**src/rtl/alut_pkg.sv**
```systemverilog
// Shared types for the ALUT address checker: FSM states, command code
// and table-entry field offsets for the {valid,time,port,addr} word.
package alut_pkg;

    typedef enum logic [2:0] {
        IDLE,
        MAC_CHK,
        RD_DST,
        EVAL_DST,
        RD_SRC,
        EVAL_SRC,
        WR_SRC,
        DONE
    } state_t;

    localparam logic [1:0] CMD_CHECK = 2'b01;

    function automatic int port_lsb(input int addr_w);
        return addr_w;
    endfunction

    function automatic int time_lsb(input int addr_w, input int port_w);
        return addr_w + port_w;
    endfunction

    function automatic int valid_bit(input int addr_w, input int port_w,
                                     input int time_w);
        return addr_w + port_w + time_w;
    endfunction

endpackage

```
**src/rtl/alut_hash_fold.sv**
```systemverilog
// XOR-fold of an address into HASH_W-bit chunks; the top chunk is
// zero-padded when ADDR_W is not a multiple of HASH_W.
module alut_hash_fold #(
    parameter int ADDR_W = 48,
    parameter int HASH_W = 8
) (
    input  logic [ADDR_W-1:0] addr,
    output logic [HASH_W-1:0] hash
);

    localparam int NCH   = (ADDR_W + HASH_W - 1) / HASH_W;
    localparam int PAD_W = NCH * HASH_W;

    logic [PAD_W-1:0] padded;

    always_comb begin
        padded = '0;
        padded[ADDR_W-1:0] = addr;
        hash = '0;
        for (int i = 0; i < NCH; i++) begin
            hash = hash ^ padded[i*HASH_W +: HASH_W];
        end
    end

endmodule

```
**src/rtl/alut_addr_checker_p.sv**
```systemverilog
// ALUT destination lookup and source learning with inline age check.
// Optional ALUT_BCAST_EN: broadcast destinations skip the table lookup.
module alut_addr_checker_p
    import alut_pkg::*;
#(
    parameter int ADDR_W    = 48,
    parameter int NUM_PORTS = 4,
    parameter int HASH_W    = 8,
    parameter int TIME_W    = 32,
    parameter int PORT_W    = $clog2(NUM_PORTS),
    parameter int ENTRY_W   = 1 + TIME_W + PORT_W + ADDR_W
) (
    input  logic                 pclk,
    input  logic                 n_p_reset,
    input  logic [1:0]           command,
    input  logic [ADDR_W-1:0]    mac_addr,
    input  logic [ADDR_W-1:0]    d_addr,
    input  logic [ADDR_W-1:0]    s_addr,
    input  logic [PORT_W-1:0]    s_port,
    input  logic [TIME_W-1:0]    curr_time,
    input  logic [TIME_W-1:0]    max_age,
    input  logic                 clear_reused,
    input  logic [ENTRY_W-1:0]   mem_rdata,
    output logic [NUM_PORTS:0]   d_port,
    output logic                 done,
    output logic                 add_check_active,
    output logic                 cmd_dropped,
    output logic [HASH_W-1:0]    mem_addr,
    output logic                 mem_we,
    output logic [ENTRY_W-1:0]   mem_wdata,
    output logic                 reused,
    output logic [ADDR_W-1:0]    lst_inv_addr,
    output logic [PORT_W-1:0]    lst_inv_port
);

    localparam int P_LSB = port_lsb(ADDR_W);
    localparam int T_LSB = time_lsb(ADDR_W, PORT_W);
    localparam int V_BIT = valid_bit(ADDR_W, PORT_W, TIME_W);

    localparam logic [NUM_PORTS:0] ALL_PORTS = {1'b0, {NUM_PORTS{1'b1}}};
    localparam logic [NUM_PORTS:0] CPU_PORT  = {1'b1, {NUM_PORTS{1'b0}}};
    localparam logic [NUM_PORTS:0] ONE       = {{NUM_PORTS{1'b0}}, 1'b1};

    state_t state, next_state;

    logic [HASH_W-1:0]  d_hash, s_hash;
    logic [HASH_W-1:0]  nxt_addr;
    logic               nxt_we;
    logic               rd_valid;
    logic [ADDR_W-1:0]  rd_addr;
    logic [PORT_W-1:0]  rd_port;
    logic [TIME_W-1:0]  rd_time;
    logic [TIME_W-1:0]  age;
    logic               hit;
    logic               mac_hit;
    logic               bcast;
    logic [NUM_PORTS:0] own_bit;
    logic [NUM_PORTS:0] flood;
    logic [NUM_PORTS:0] hit_port;

    alut_hash_fold #(.ADDR_W(ADDR_W), .HASH_W(HASH_W)) u_hash_d (
        .addr (d_addr),
        .hash (d_hash)
    );

    alut_hash_fold #(.ADDR_W(ADDR_W), .HASH_W(HASH_W)) u_hash_s (
        .addr (s_addr),
        .hash (s_hash)
    );

    assign rd_valid = mem_rdata[V_BIT];
    assign rd_addr  = mem_rdata[ADDR_W-1:0];
    assign rd_port  = mem_rdata[P_LSB +: PORT_W];
    assign rd_time  = mem_rdata[T_LSB +: TIME_W];

    // Modular difference keeps the age correct across curr_time wrap
    assign age      = curr_time - rd_time;
    assign hit      = rd_valid && (rd_addr == d_addr) && (age <= max_age);
    assign mac_hit  = (d_addr == mac_addr);
    assign bcast    = &d_addr;
    assign own_bit  = ONE << s_port;
    assign flood    = ALL_PORTS & ~own_bit;
    assign hit_port = ALL_PORTS & (ONE << rd_port) & ~own_bit;

    assign add_check_active = (state != IDLE);

    always_comb begin
        next_state = state;
        unique case (state)
            IDLE:     if (command == CMD_CHECK) next_state = MAC_CHK;
            MAC_CHK: begin
                if (mac_hit) next_state = DONE;
`ifdef ALUT_BCAST_EN
                else if (bcast) next_state = RD_SRC;
`endif
                else next_state = RD_DST;
            end
            RD_DST:   next_state = EVAL_DST;
            EVAL_DST: next_state = RD_SRC;
            RD_SRC:   next_state = EVAL_SRC;
            EVAL_SRC: next_state = WR_SRC;
            WR_SRC:   next_state = DONE;
            DONE:     next_state = IDLE;
            default:  next_state = IDLE;
        endcase
    end

    // Memory controls are registered from the next state so they are
    // stable for the whole cycle the FSM spends in that state
    always_comb begin
        nxt_addr = d_hash;
        nxt_we   = 1'b0;
        unique case (next_state)
            RD_SRC:  nxt_addr = s_hash;
            WR_SRC: begin
                nxt_addr = s_hash;
                nxt_we   = 1'b1;
            end
            default: nxt_addr = d_hash;
        endcase
    end

    always_ff @(posedge pclk or negedge n_p_reset) begin
        if (!n_p_reset) begin
            state        <= IDLE;
            d_port       <= ALL_PORTS;
            done         <= 1'b0;
            cmd_dropped  <= 1'b0;
            reused       <= 1'b0;
            lst_inv_addr <= '0;
            lst_inv_port <= '0;
            mem_addr     <= '0;
            mem_we       <= 1'b0;
            mem_wdata    <= '0;
        end else begin
            state       <= next_state;
            done        <= (state == DONE);
            cmd_dropped <= (state != IDLE) && (command == CMD_CHECK);
            mem_addr    <= nxt_addr;
            mem_we      <= nxt_we;
            mem_wdata   <= {1'b1, curr_time, s_port, s_addr};

            if (state == MAC_CHK) begin
                if (mac_hit) d_port <= CPU_PORT;
`ifdef ALUT_BCAST_EN
                else if (bcast) d_port <= flood;
`endif
            end
            if (state == EVAL_DST) d_port <= hit ? hit_port : flood;

            if (state == EVAL_SRC && rd_valid && rd_addr != s_addr) begin
                reused       <= 1'b1;
                lst_inv_addr <= rd_addr;
                lst_inv_port <= rd_port;
            end else if (clear_reused) begin
                reused <= 1'b0;
            end
        end
    end

endmodule

```
**config.mk**
```make
export PLATFORM = asap7
export DESIGN_NAME = alut_addr_checker_p
export DESIGN_NICKNAME = d
export VERILOG_FILES = /design/src/rtl/alut_pkg.sv /design/src/rtl/alut_hash_fold.sv /design/src/rtl/alut_addr_checker_p.sv
export SDC_FILE = /design/constraint.sdc
export NUM_CORES = 1
export LEC_CHECK = 0
export BUFFER_PORTS_ARGS = -buffer_cell BUFx2_ASAP7_75t_R
export CORE_UTILIZATION = 30
export CORNER = TC
export DETAILED_ROUTE_END_ITERATION = 8
export SYNTH_ARGS = -nofsm -noshare
export SYNTH_HDL_FRONTEND = slang
export SYNTH_SLANG_ARGS = --single-unit
```
**constraint.sdc**
```tcl
# times in ps, capacitances in fF
create_clock -name pclk -period 690 [get_ports pclk]
set_clock_uncertainty 15 [all_clocks]
set_input_delay 207 -clock pclk [delete_from_list [all_inputs] [get_ports pclk]]
set_output_delay 207 -clock pclk [all_outputs]
set_load 3 [all_outputs]
```
; ---- Word level (Yosys, flattened, before mapping)
; Cells that the tools add are included.
[totals]
register_bits = 153
output_inout_bits = 151
in_bits = 298
mem_count = 0
word_cells = 62
rom_bits = 0
mem_bits_rw = 0
latch_bits = 0
[op_classes]
n_bitwise = 12
reduce_logical = 12
n_mux = 11
multipliers = 0
div = 0
n_lt_le_gt_ge = 1
eq_ne = 13
n_addsub = 1
shift = 2
[op_table]
columns = op, n
row1 = $eq A48 B48 Y1, 2
row2 = $xor A8 B8 Y8, 10
row3 = $ne A48 B48 Y1, 1
row4 = $le A32 B32 Y1, 1
row5 = $sub A32 B32 Y32, 1
row6 = $pmux W3 S8, 1
row7 = $mux W5, 4
row8 = $eq A3 B3 Y1 const B, 6
row9 = $mux W8, 1
row10 = $eq A3 B2 Y1 const B, 2
row11 = $mux W3, 2
row12 = $reduce_bool A2 Y1, 3
row13 = $and A4 B5 Y5, 1
row14 = $logic_and A1 B1 Y1, 5
row15 = $not A5 Y5, 1
row16 = $shl A1 B2 Y5 const A, 1
row17 = $shl A1 B2 Y4 const A, 1
row18 = $eq A3 B1 Y1 const B, 1
row19 = $logic_not A3 Y1, 1
row20 = $mux W1, 3
row21 = $reduce_bool A3 Y1, 1
row22 = $eq A2 B1 Y1 const B, 1
row23 = $reduce_and A2 Y1, 1
row24 = $reduce_or A2 Y1, 1

; ---- Logic depth before layout (Yosys ltp)
; Gate-level depths: netlist of the first run.
[logic_depth]
ltp_word = 6
ltp_mapped = 15
mapped_depth_nobuf = 15

; ---- Hierarchy
; Synthesis of the first run repeated with hierarchy kept, for this count alone.
[unflattened]
cells_unflattened = 1263
area_unflattened_um2 = 173.429
[by_module_without_submodules]
columns = module, seq_area_each_um2, area_per_inst_um2, instances, cells_per_inst
row1 = alut_addr_checker_p, 57.999, 160.132, 1, 1183
row2 = alut_hash_fold, 0.000, 6.648, 2, 40

; ---- Worst setup path before layout of the first run
; OpenSTA, ideal clock, no wires.
[synth_path]
path_type = input to register
from = input port mem_rdata[50]
to = register d_port[1]
n_path_buf = 0
path_stages = 15
required_ps = 652.4
arrival_ps = 637.7
setup_slack_ps = 14.7
setup_time_ps = 22.6
path_cell_list = INVx1 NOR2x1 FAx1 MAJx2 OA211x2 NOR3x1 AOI21x1 OA211x2 OR3x1 XNOR2x2 OR4x1 OR5x2 AO21x2 AND3x2 OAI21x1
[synth_via]
elab_chain_len = 5
[synth_rtl]
columns = item, line
row1 = from (decl), alut_addr_checker_p.sv:23  ; input logic [ENTRY_W-1:0] mem_rdata,
row2 = $sub A32 B32 Y32, alut_addr_checker_p.sv:77  ; assign age = curr_time - rd_time;
row3 = $le A32 B32 Y1, alut_addr_checker_p.sv:78  ; assign hit = rd_valid && (rd_addr == d_addr) && (age <= max_age);
row4 = $logic_and A1 B1 Y1, alut_addr_checker_p.sv:78
row5 = $mux W5 (2 in series), alut_addr_checker_p.sv:149  ; if (state == EVAL_DST) d_port <= hit ? hit_port : flood;
row6 = to (signal assigned), alut_addr_checker_p.sv:149
row7 = to (decl), alut_addr_checker_p.sv:24  ; output logic [NUM_PORTS:0] d_port,
; Every way passes these cells.
; A chain may end at the register's enable or synchronous reset.

; ---- Final worst setup path of the first run
[layout_path]
from = input port mem_rdata[50]
to = register d_port[2]
; Same word-level chain as after synthesis.

==> results of run 1 <==
[flip-flops by register name (all words and copies together) (netlist names)]
register,cells
d_port,5
mem_wdata,83
reused,1
state,3
lst_inv_addr,48
cmd_dropped,1
mem_we,1
lst_inv_port,2
done,1
mem_addr,8
[power by group through the flow]
stage	Clock [mW]	Combinational [mW]	Sequential, mW
2_1_floorplan	0	0.420	0.360
3_3_place_gp	0	0.597	0.365
3_5_place_dp	0	0.599	0.366
4_1_cts	0.342	0.601	0.362
5_1_grt	0.352	0.623	0.365
6_report	0.337	0.596	0.362
[area by class of cell]
| class | count | area (um2) | share of cell area, % |
|---|---|---|---|
| multi-input cells | 864 | 108 | 45.8 |
| flip-flops and latches | 153 | 58.0 | 24.6 |
| repair buffers | 495 | 37.1 | 15.7 |
| inverters | 273 | 12.0 | 5.07 |
| tie cells | 154 | 6.74 | 2.86 |
| clock buffers | 17 | 5.31 | 2.25 |
| well taps | 180 | 5.25 | 2.23 |
| clock inverters | 15 | 3.37 | 1.43 |
[how the worst min path moves through the flow]
stage / to / start / depth (start not counted) / slack (ps)
CTS: reused / reused / 1 / 42
global route: reused / reused / 1 / 47
global placement: reused / reused / 1 / 42
finish: reused / reused / 1 / 43
detailed placement: reused / reused / 1 / 43
floorplan: reused / reused / 1 / 40
[critical path: stages]
cell     delay, ps
BUFx2           17
INVx1           13
NOR2x1          15
FAx1            38
MAJx2           38
OAI21x1         15
AO211x2         32
AO31x2          26
AO32x1          40
XNOR2x1         26
AO32x2          38
OR4x1           42
OR5x2           56
AO21x2          34
AND3x2          20
OAI21x1         11
[metrics by stage]
stage	cells	setup WS, ps	power (mW)	hold slack, ps	util (%)
finish	2151	58.2	1.30	43.1	39.8
global route	2151	52.3	1.34	46.9	39.8
CTS	2151	64.7	1.30	42.4	39.8
detailed placement	2119	-18.3	0.965	42.8	38.3
global placement	2119	-15.1	0.962	41.9	38.3
floorplan	1461	14.7	0.780	39.9	-
[per-layer routing]
metal	global-route usage, %	vias up	routed length (um)
M1	-	5419	-
M2	20.6	7995	2040
M3	22.0	1150	3020
M4	4.82	246	775
M5	3.90	0	335
M6	0	0	0
M7	0	-	0
[Yosys cell counts (all sizes together), types with 13 or more instances]
library cell    n  area share, %
AO22           15            1.1
OR2            24            1.2
AO21           49            2.4
DFFASRHQN     153             32
OAI22          20            1.6
OA21           72            4.1
AO221          25            2.0
XOR2           88            7.9
OR4            25            1.4
AND2           52            2.6
AOI21          17            1.1
NAND2         101            4.9
AND3           28            1.5
MAJ            39            2.9
XNOR2         168             15
INV           273            6.7
OR3            18           0.88
BUF            17           0.72
OR5            13           0.85
OAI21          26            1.7
[logic make-up (layout without fill, tap and decap cells)]
kind of cell / after synthesis / count (layout) / synth area share (%)
AOI/OAI and AO/OA: 273 / 273 / 18.9
xor gates and xnor gates: 256 / 256 / 22.9
other: 1 / 154 / 0.0244
adders and majority gates: 40 / 40 / 2.97
and+or+nand+nor: 295 / 295 / 15.4
DFF: 153 / 153 / 32.3
buffers and inverters: 290 / 800 / 7.39
==> results.sh, run 1 <==
export IMPL_status="complete, no violations"
export IMPL_rrSetupSlack_ps=311
export IMPL_cts_sinks=153
export IMPL_fin_setup_tns_ps=0
export IMPL_worst_pin_slew_ps=192
export IMPL_avgViaCountPerCell=6.89
export IMPL_dieHeight_um=26.5
export IMPL_synth_async_reset_ratio_pct=100
export IMPL_final_cell_mix="BUFx2 (447), INVx1 (272), XNOR2x2 (161)"
export IMPL_period_minus_slack_ps=632
export IMPL_max_freq_mhz=1580
export IMPL_grtUsageTotal_pct=10.5
export IMPL_netlist_instances=1308
export IMPL_power_leakage_nw=165
export IMPL_crit_arrival_ps=672
export IMPL_slew_headroom_pct=39.9
export IMPL_htreeDepth=4
export IMPL_p_clk_share_pct=26.0
export IMPL_layout_commonest_cell="BUFx2"
export IMPL_clockRootBuffer="BUFx8"
export IMPL_drtIter0Drc=292
export IMPL_chipWidth_um=26.5
export IMPL_dieArea_um2=700
export IMPL_synth_flop_cell="DFFASRHQNx1"
export IMPL_setup_worst_path_end="d_port[2]"
export IMPL_combPwrFrac_pct=46.0
export IMPL_fin_nets=2257
export IMPL_cts_hold_buf=0
export IMPL_p_per_area_nw_per_um2=5490
export IMPL_place_gp_congestion=0.638
export IMPL_grt_overflow=0
export IMPL_critPathLaunch="mem_rdata[50]"
export IMPL_cap_violations=0
export IMPL_netSwitchingFraction_pct=37.8
export IMPL_first_global_vias=14000
export IMPL_drt_total_wl_um=6170
export IMPL_synth_cell_types=49
export IMPL_timing_rr_start="state[1]"
export IMPL_crit_required_ps=730
export IMPL_yosys_register_bits=153
export IMPL_clk_pin_slew_ps=15
export IMPL_cts_setup_buffers=0
export IMPL_syn_area_um2=179
export IMPL_yosys_warnings=1
export IMPL_synthToLayoutAreaGrowth_pct=31.4
export IMPL_hold_violations=0
export IMPL_p_sw_mw=0.489
export IMPL_clkLatencyLatePin_ps=81
export IMPL_critPathKind="input pin to flip-flop"
export IMPL_syn_area_per_cell_um2=0.137
export IMPL_drive_above_1_share_pct=51.1
export IMPL_drv_slew=0
export IMPL_rsz0062_at_grt="false"
export IMPL_vias=14800
export IMPL_numCtsBuffers=17
export IMPL_coreArea_um2=593
export IMPL_min_path_type="flip-flop to flip-flop"
export IMPL_endpoint_kind="flip-flop"
export IMPL_ant_nets=0
export IMPL_antennaDiodeCount=0
export IMPL_io_buffers=448
export IMPL_placed_cell_area_um2=227
export IMPL_clockBufferDepth=2
export IMPL_num_rows=90
export IMPL_grt_pass1_wl_um=8700
export IMPL_power_frac_seq_pct=27.9
export IMPL_num_io_pins=449
export IMPL_cts_tree="built"
export IMPL_start_util_pct=30.2
export IMPL_finalSetupViolCount=0
export IMPL_drc=0
export IMPL_firstDrtPassIters=4
export IMPL_ys_seq_area_share_pct=32.3
export IMPL_r2r_end="d_port[2]"
export IMPL_period_share_pct=91.6
export IMPL_cp_max_fo=4
export IMPL_p_int_mw=0.806
export IMPL_grt_max_degree=69
export IMPL_postCtsResizedCells=0
export IMPL_dpl_hpwl_um=5350
export IMPL_wire_per_inst_um=2.87
export IMPL_ir_drop_mv=2.11
export IMPL_final_cell_area_um2=236
export IMPL_r2r_cells=8
export IMPL_start_kind="input pin"
export IMPL_nFillCells=2940
No activity file was read; power rests on OpenSTA's default activity.
==> inputs of run 2 (changes only) <==
--- a/config.mk
+++ b/config.mk
@@ -6,9 +6,13 @@
 export NUM_CORES = 1
 export LEC_CHECK = 0
 export BUFFER_PORTS_ARGS = -buffer_cell BUFx2_ASAP7_75t_R
+export CELL_PAD_IN_SITES_DETAIL_PLACEMENT = 0
+export CELL_PAD_IN_SITES_GLOBAL_PLACEMENT = 1
 export CORE_UTILIZATION = 30
 export CORNER = TC
 export DETAILED_ROUTE_END_ITERATION = 8
+export PLACE_DENSITY_LB_ADDON = 0.1
+export REMOVE_ABC_BUFFERS = 1
 export SYNTH_ARGS = -nofsm -noshare
 export SYNTH_HDL_FRONTEND = slang
 export SYNTH_SLANG_ARGS = --single-unit
==> results.sh, run 2 (synthesized netlist as in run 1, its figures left out) <==
export IMPL_multi_input_area_um2=108
export IMPL_hold_violations=0
export IMPL_netSwitchingFraction_pct=37.5
export IMPL_crit_required_ps=731
export IMPL_drtIter0Drc=259
export IMPL_dp_cells=2126
export IMPL_ir_drop_mv=1.99
export IMPL_endpoint_kind="flip-flop"
export IMPL_drive_above_1_share_pct=51.3
export IMPL_top_register="mem_wdata"
export IMPL_dr_wl_m4_um=532
export IMPL_clockBufferDepth=2
export IMPL_drv_slew=0
export IMPL_power_mw=1.29
export IMPL_ant_nets=0
export IMPL_htreeDepth=4
export IMPL_grt_pass1_wl_um=8580
export IMPL_min_path_type="flip-flop to flip-flop"
export IMPL_fin_util_pct=40.0
export IMPL_numCtsBuffers=17
export IMPL_first_global_vias=13900
export IMPL_cts_tree="built"
export IMPL_avgViaCountPerCell=6.76
export IMPL_grt_max_degree=86
export IMPL_status="complete, no violations"
export IMPL_grtUsageTotal_pct=10.4
export IMPL_power_frac_seq_pct=27.8
export IMPL_m2_length_um=2220
export IMPL_critPathKind="input pin to flip-flop"
export IMPL_synthToLayoutAreaGrowth_pct=32.1
export IMPL_p_per_area_nw_per_um2=5460
export IMPL_postCtsResizedCells=0
export IMPL_cts_setup_buffers=0
export IMPL_slew_headroom_pct=36.1
export IMPL_power_leakage_nw=166
export IMPL_cap_violations=0
export IMPL_reg_largest_list="mem_wdata (83), lst_inv_addr (48), mem_addr (8)"
export IMPL_setup_slack_ps=58.8
export IMPL_cp_max_fo=4
export IMPL_start_kind="input pin"
export IMPL_period_share_pct=91.5
export IMPL_finalSetupViolCount=0
export IMPL_p_clk_share_pct=26.0
export IMPL_cts_hold_buf=0
export IMPL_place_gp_congestion=0.606
export IMPL_vias=14600
export IMPL_drc=0
export IMPL_p_sw_mw=0.485
export IMPL_dieArea_um2=700
export IMPL_dieHeight_um=26.5
export IMPL_max_freq_mhz=1580
export IMPL_wire_per_inst_um=2.84
export IMPL_cts_sinks=153
export IMPL_pre_cts_ws_ps=-22.3
export IMPL_period_minus_slack_ps=631
export IMPL_rsz0062_at_grt="false"
export IMPL_clockRootBuffer="BUFx8"
export IMPL_num_io_pins=449
export IMPL_largest_reg_flops=83
export IMPL_regArea_um2=58.0
export IMPL_start_util_pct=30.2
export IMPL_fin_nets=2264
export IMPL_io_buffers=448
export IMPL_wl_m3_um=2920
export IMPL_grt_overflow=0
export IMPL_antennaDiodeCount=0
export IMPL_dpl_hpwl_um=5300
export IMPL_clk_pin_slew_ps=14
export IMPL_firstDrtPassIters=4
export IMPL_num_rows=90
export IMPL_nFillCells=3182
export IMPL_layout_commonest_cell="BUFx2"
export IMPL_clkLatencyLatePin_ps=83
export IMPL_worst_pin_slew_ps=205
export IMPL_crit_arrival_ps=672
export IMPL_combPwrFrac_pct=46.2
export IMPL_chipWidth_um=26.5
export IMPL_p_int_mw=0.808
export IMPL_final_cell_mix="BUFx2 (447), INVx1 (272), XNOR2x2 (161)"
export IMPL_instances_no_fill=2158
export IMPL_coreArea_um2=593
export IMPL_drt_total_wl_um=6120
run 2: cell count changes in the layout (fill, tap and decap cells not counted):
cell | before | now
INVx5 | 1 | 2
BUFx10 | 2 | 0
BUFx6f | 1 | 5
BUFx24 | 0 | 1
INVx6 | 3 | 1
BUFx3 | 44 | 48
CKINVDCx5p33 | 0 | 1
run 2: path summary, 6_finish.rpt:
check	to	from	slack, ps	depth (start not counted)
max in group asynchronous	lst_inv_addr[23]	n_p_reset	387	2
hold reg to reg	reused	reused	42	1
min in group asynchronous	lst_inv_addr[40]	n_p_reset	130	1
setup / recovery	d_port[3]	mem_rdata[50]	59	16
setup reg to reg	lst_inv_addr[9]	state[1]	311	6
hold / removal	reused	reused	42	1
run 2: power groups by stage:
| stage | Combinational, mW | Sequential (mW) | Clock, mW |
|---|---|---|---|
| 3_5_place_dp | 0.601 | 0.366 | 0 |
| 2_1_floorplan | 0.419 | 0.360 | 0 |
| 6_report | 0.598 | 0.360 | 0.336 |
| 4_1_cts | 0.604 | 0.360 | 0.342 |
| 5_1_grt | 0.627 | 0.364 | 0.353 |
| 3_3_place_gp | 0.601 | 0.365 | 0 |
run 2: area by class of cell:
type                            count  share of cell area (%)
Tap cell                          180                    2.22
Inverter                          273                    5.05
Timing Repair Buffer              502                    16.1
Clock inverter                     15                    1.50
Clock buffer                       17                    2.24
Multi-Input combinational cell    864                    45.6
Tie cell                          154                    2.84
Sequential cell                   153                    24.5
run 2: through the flow:
stage                     hold WS [ps]  setup TNS (ps)  cell area (um2)
after floorplan                   39.9           -7515              185
after global placement            41.7           -71.4              228
after detailed placement          43.0           -88.0              228
after CTS                         42.6               0              237
after global routing              44.2               0              237
final                             42.2               0              237
run 2: layer usage:
layer | up-vias | GRT usage [%] | share of wire, %
M1 | 5437 | - | -
M2 | 8049 | 20.9 | 36
M3 | 794 | 21.0 | 48
M4 | 305 | 4.34 | 8.7
M5 | 0 | 4.94 | 7.3
M6 | 0 | 0 | 0
M7 | - | 0 | 0
run 2: worst max-delay path, cell delays in order:
cell	delay [ps]
BUFx2	17
INVx1	13
NOR2x1	15
FAx1	36
MAJx2	37
OAI21x1	16
AO211x2	31
AO31x2	26
AO32x1	42
XNOR2x1	27
AO32x2	37
OR4x1	43
OR5x2	56
AO21x2	34
AND3x2	21
OAI21x1	11
==> inputs of run 3 (changes only) <==
--- a/config.mk
+++ b/config.mk
@@ -5,6 +5,7 @@
 export SDC_FILE = /design/constraint.sdc
 export NUM_CORES = 1
 export LEC_CHECK = 0
+export ABC_AREA = 1
 export BUFFER_PORTS_ARGS = -buffer_cell BUFx2_ASAP7_75t_R
 export CELL_PAD_IN_SITES_DETAIL_PLACEMENT = 0
 export CELL_PAD_IN_SITES_GLOBAL_PLACEMENT = 1
==> results.sh, run 3 <==
export IMPL_status="complete, no violations"
export IMPL_crit_required_ps=730
export IMPL_slew_headroom_pct=46.9
export IMPL_netlist_instances=1501
export IMPL_start_kind="input pin"
export IMPL_p_int_mw=0.794
export IMPL_p_per_area_nw_per_um2=5440
export IMPL_num_io_pins=449
export IMPL_grt_pass1_wl_um=9000
export IMPL_io_buffers=448
export IMPL_drtIter0Drc=140
export IMPL_drt_total_wl_um=6410
export IMPL_period_share_pct=87.1
export IMPL_yosys_register_bits=153
export IMPL_firstDrtPassIters=4
export IMPL_wire_per_inst_um=2.72
export IMPL_regArea_um2=58.0
export IMPL_synth_top_area_cell="DFFASRHQNx1"
export IMPL_dr_wl_m4_um=616
export IMPL_synth_common_cells="INVx1 (336), NOR2x1 (182), DFFASRHQNx1 (153), XOR2x2 (133), XNOR2x2 (120)"
export IMPL_avgViaCountPerCell=6.30
export IMPL_synth_async_reset_ratio_pct=100
export IMPL_antennaDiodeCount=0
export IMPL_power_frac_seq_pct=27.5
export IMPL_clkLatencyLatePin_ps=84
export IMPL_max_freq_mhz=1660
export IMPL_netSwitchingFraction_pct=40.7
export IMPL_cp_max_fo=4
export IMPL_cts_setup_buffers=0
export IMPL_drc=0
export IMPL_nFillCells=3395
export IMPL_syn_area_per_cell_um2=0.127
export IMPL_synth_flop_cell="DFFASRHQNx1"
export IMPL_final_cell_mix="BUFx2 (447), INVx1 (336), NOR2x1 (182)"
export IMPL_cap_violations=0
export IMPL_drv_slew=0
export IMPL_num_rows=93
export IMPL_syn_area_um2=191
export IMPL_start_util_pct=30.2
export IMPL_min_path_type="flip-flop to flip-flop"
export IMPL_finalSetupViolCount=0
export IMPL_highest_layer="M5"
export IMPL_dieArea_um2=741
export IMPL_clockBufferDepth=2
export IMPL_setup_slack_ps=88.8
export IMPL_synth_top_area_share_pct=30.4
export IMPL_critPathKind="input pin to flip-flop"
export IMPL_fin_nets=2415
export IMPL_cts_sinks=153
export IMPL_dpl_hpwl_um=5580
export IMPL_layout_commonest_cell="BUFx2"
export IMPL_htreeDepth=4
export IMPL_ys_seq_area_share_pct=30.4
export IMPL_p_clk_share_pct=25.3
export IMPL_clockRootBuffer="BUFx8"
export IMPL_cts_tree="built"
export IMPL_ir_drop_mv=1.88
export IMPL_clk_pin_slew_ps=15
export IMPL_coreArea_um2=632
export IMPL_grt_overflow=0
export IMPL_first_global_vias=14200
export IMPL_worst_pin_slew_ps=170
export IMPL_wl_m3_um=3050
export IMPL_numCtsBuffers=17
export IMPL_grt_max_degree=75
export IMPL_chipWidth_um=27.2
export IMPL_place_gp_congestion=0.594
export IMPL_dieHeight_um=27.2
export IMPL_synthToLayoutAreaGrowth_pct=29.1
export IMPL_synth_cell_types=35
export IMPL_combPwrFrac_pct=47.2
export IMPL_drive_above_1_share_pct=38.3
export IMPL_hold_violations=0
export IMPL_rsz0062_at_grt="false"
export IMPL_ant_nets=0
export IMPL_final_cell_area_um2=246
export IMPL_synth_most_common_cell="INVx1"
export IMPL_m2_length_um=2320
export IMPL_endpoint_kind="flip-flop"
export IMPL_cts_hold_buf=0
export IMPL_dp_cells=2330
export IMPL_timing_hold_ws_ps=48.0
export IMPL_vias=14900
export IMPL_top_register="mem_wdata"
export IMPL_instances_no_fill=2362
export IMPL_yosys_warnings=1
export IMPL_power_leakage_nw=161
export IMPL_grtUsageTotal_pct=10.4
export IMPL_reg_largest_list="mem_wdata (83), lst_inv_addr (48), mem_addr (8)"
export IMPL_power_mw=1.34
export IMPL_crit_arrival_ps=641
export IMPL_pre_cts_ws_ps=6.69
export IMPL_p_sw_mw=0.545
export IMPL_period_minus_slack_ps=601
export IMPL_synth_area_leaders="DFFASRHQNx1 (30%), XOR2x2 (11%), XNOR2x2 (10%)"
export IMPL_multi_input_area_um2=117
export IMPL_placed_cell_area_um2=237
export IMPL_postCtsResizedCells=0
export IMPL_largest_reg_flops=83
[run 3: cell count changes in the layout (fill, tap and decap cells not counted), moves of 41 or more]
cell,delta
NOR2x1,+172
AOI21x1,+79
INVx1,+64
OA21x2,-64
OAI21x1,+59
XOR2x2,+45
BUFx3,-42
XNOR2x2,-41
[run 3: metal layers]
layer	global-route usage, %	up-vias
M6	0	0
M2	21.2	8101
M1	-	5732
M4	4.28	262
M3	20.9	792
M5	4.36	0
M7	0	-
[run 3: layout make-up]
class	instances	area share (%)
inverters	345	6.21
clock buffers	17	2.15
well taps	233	2.76
repair buffers	457	13.7
clock inverters	15	1.62
tie cells	154	2.73
flip-flops and latches	153	23.5
multi-input cells	988	47.3
[run 3: worst paths after layout]
check / cells after the start / start / slack [ps] / to
max: 20 / mem_rdata[50] / 89 / d_port[0]
min: 1 / state[2] / 48 / state[2]
max reg2reg: 6 / state[0] / 345 / lst_inv_addr[23]
min reg2reg: 1 / state[2] / 48 / state[2]
max in group asynchronous: 2 / n_p_reset / 390 / mem_wdata[38]
min in group asynchronous: 1 / n_p_reset / 129 / mem_wdata[55]
[run 3: stage by stage]
step	utilization, %	TNS [ps]
floorplan	-	-4017
global placement	37.5	0
detailed placement	37.5	0
CTS	39.0	0
global route	39.0	0
finish	39.0	0
[run 3: worst max-delay path, stage by stage]
cell and delay (ps):
BUFx2 16, INVx1 13, NOR2x1 20, FAx1 29
INVx1 20, NOR3x1 19, OAI21x1 23, OAI21x1 17
BUFx3 25, NAND3x1 19, NAND2x1 16, XOR2x2 37
XNOR2x2 39, NOR3x1 16, NAND2x1 18, NOR2x1 16
NAND2x1 11, AOI21x1 34, NOR3x1 23, OAI21x1 16
[run 3: cells by family after synthesis]
logic type / Yosys count / synth area share (%)
compound gates: 317 / 18.7
xor+xnor: 253 / 21.3
fa+ha+maj: 4 / 0.313
buf+inv: 359 / 8.55
flops: 153 / 30.4
other cells: 1 / 0.0229
simple gates: 414 / 20.8
[run 3: power by group through the flow]
stage	clock network, mW	registers [mW]	logic (mW)
2_1_floorplan	0	0.368	0.453
3_3_place_gp	0	0.373	0.636
4_1_cts	0.345	0.369	0.640
5_1_grt	0.355	0.372	0.665
6_report	0.339	0.368	0.633
3_5_place_dp	0	0.374	0.637
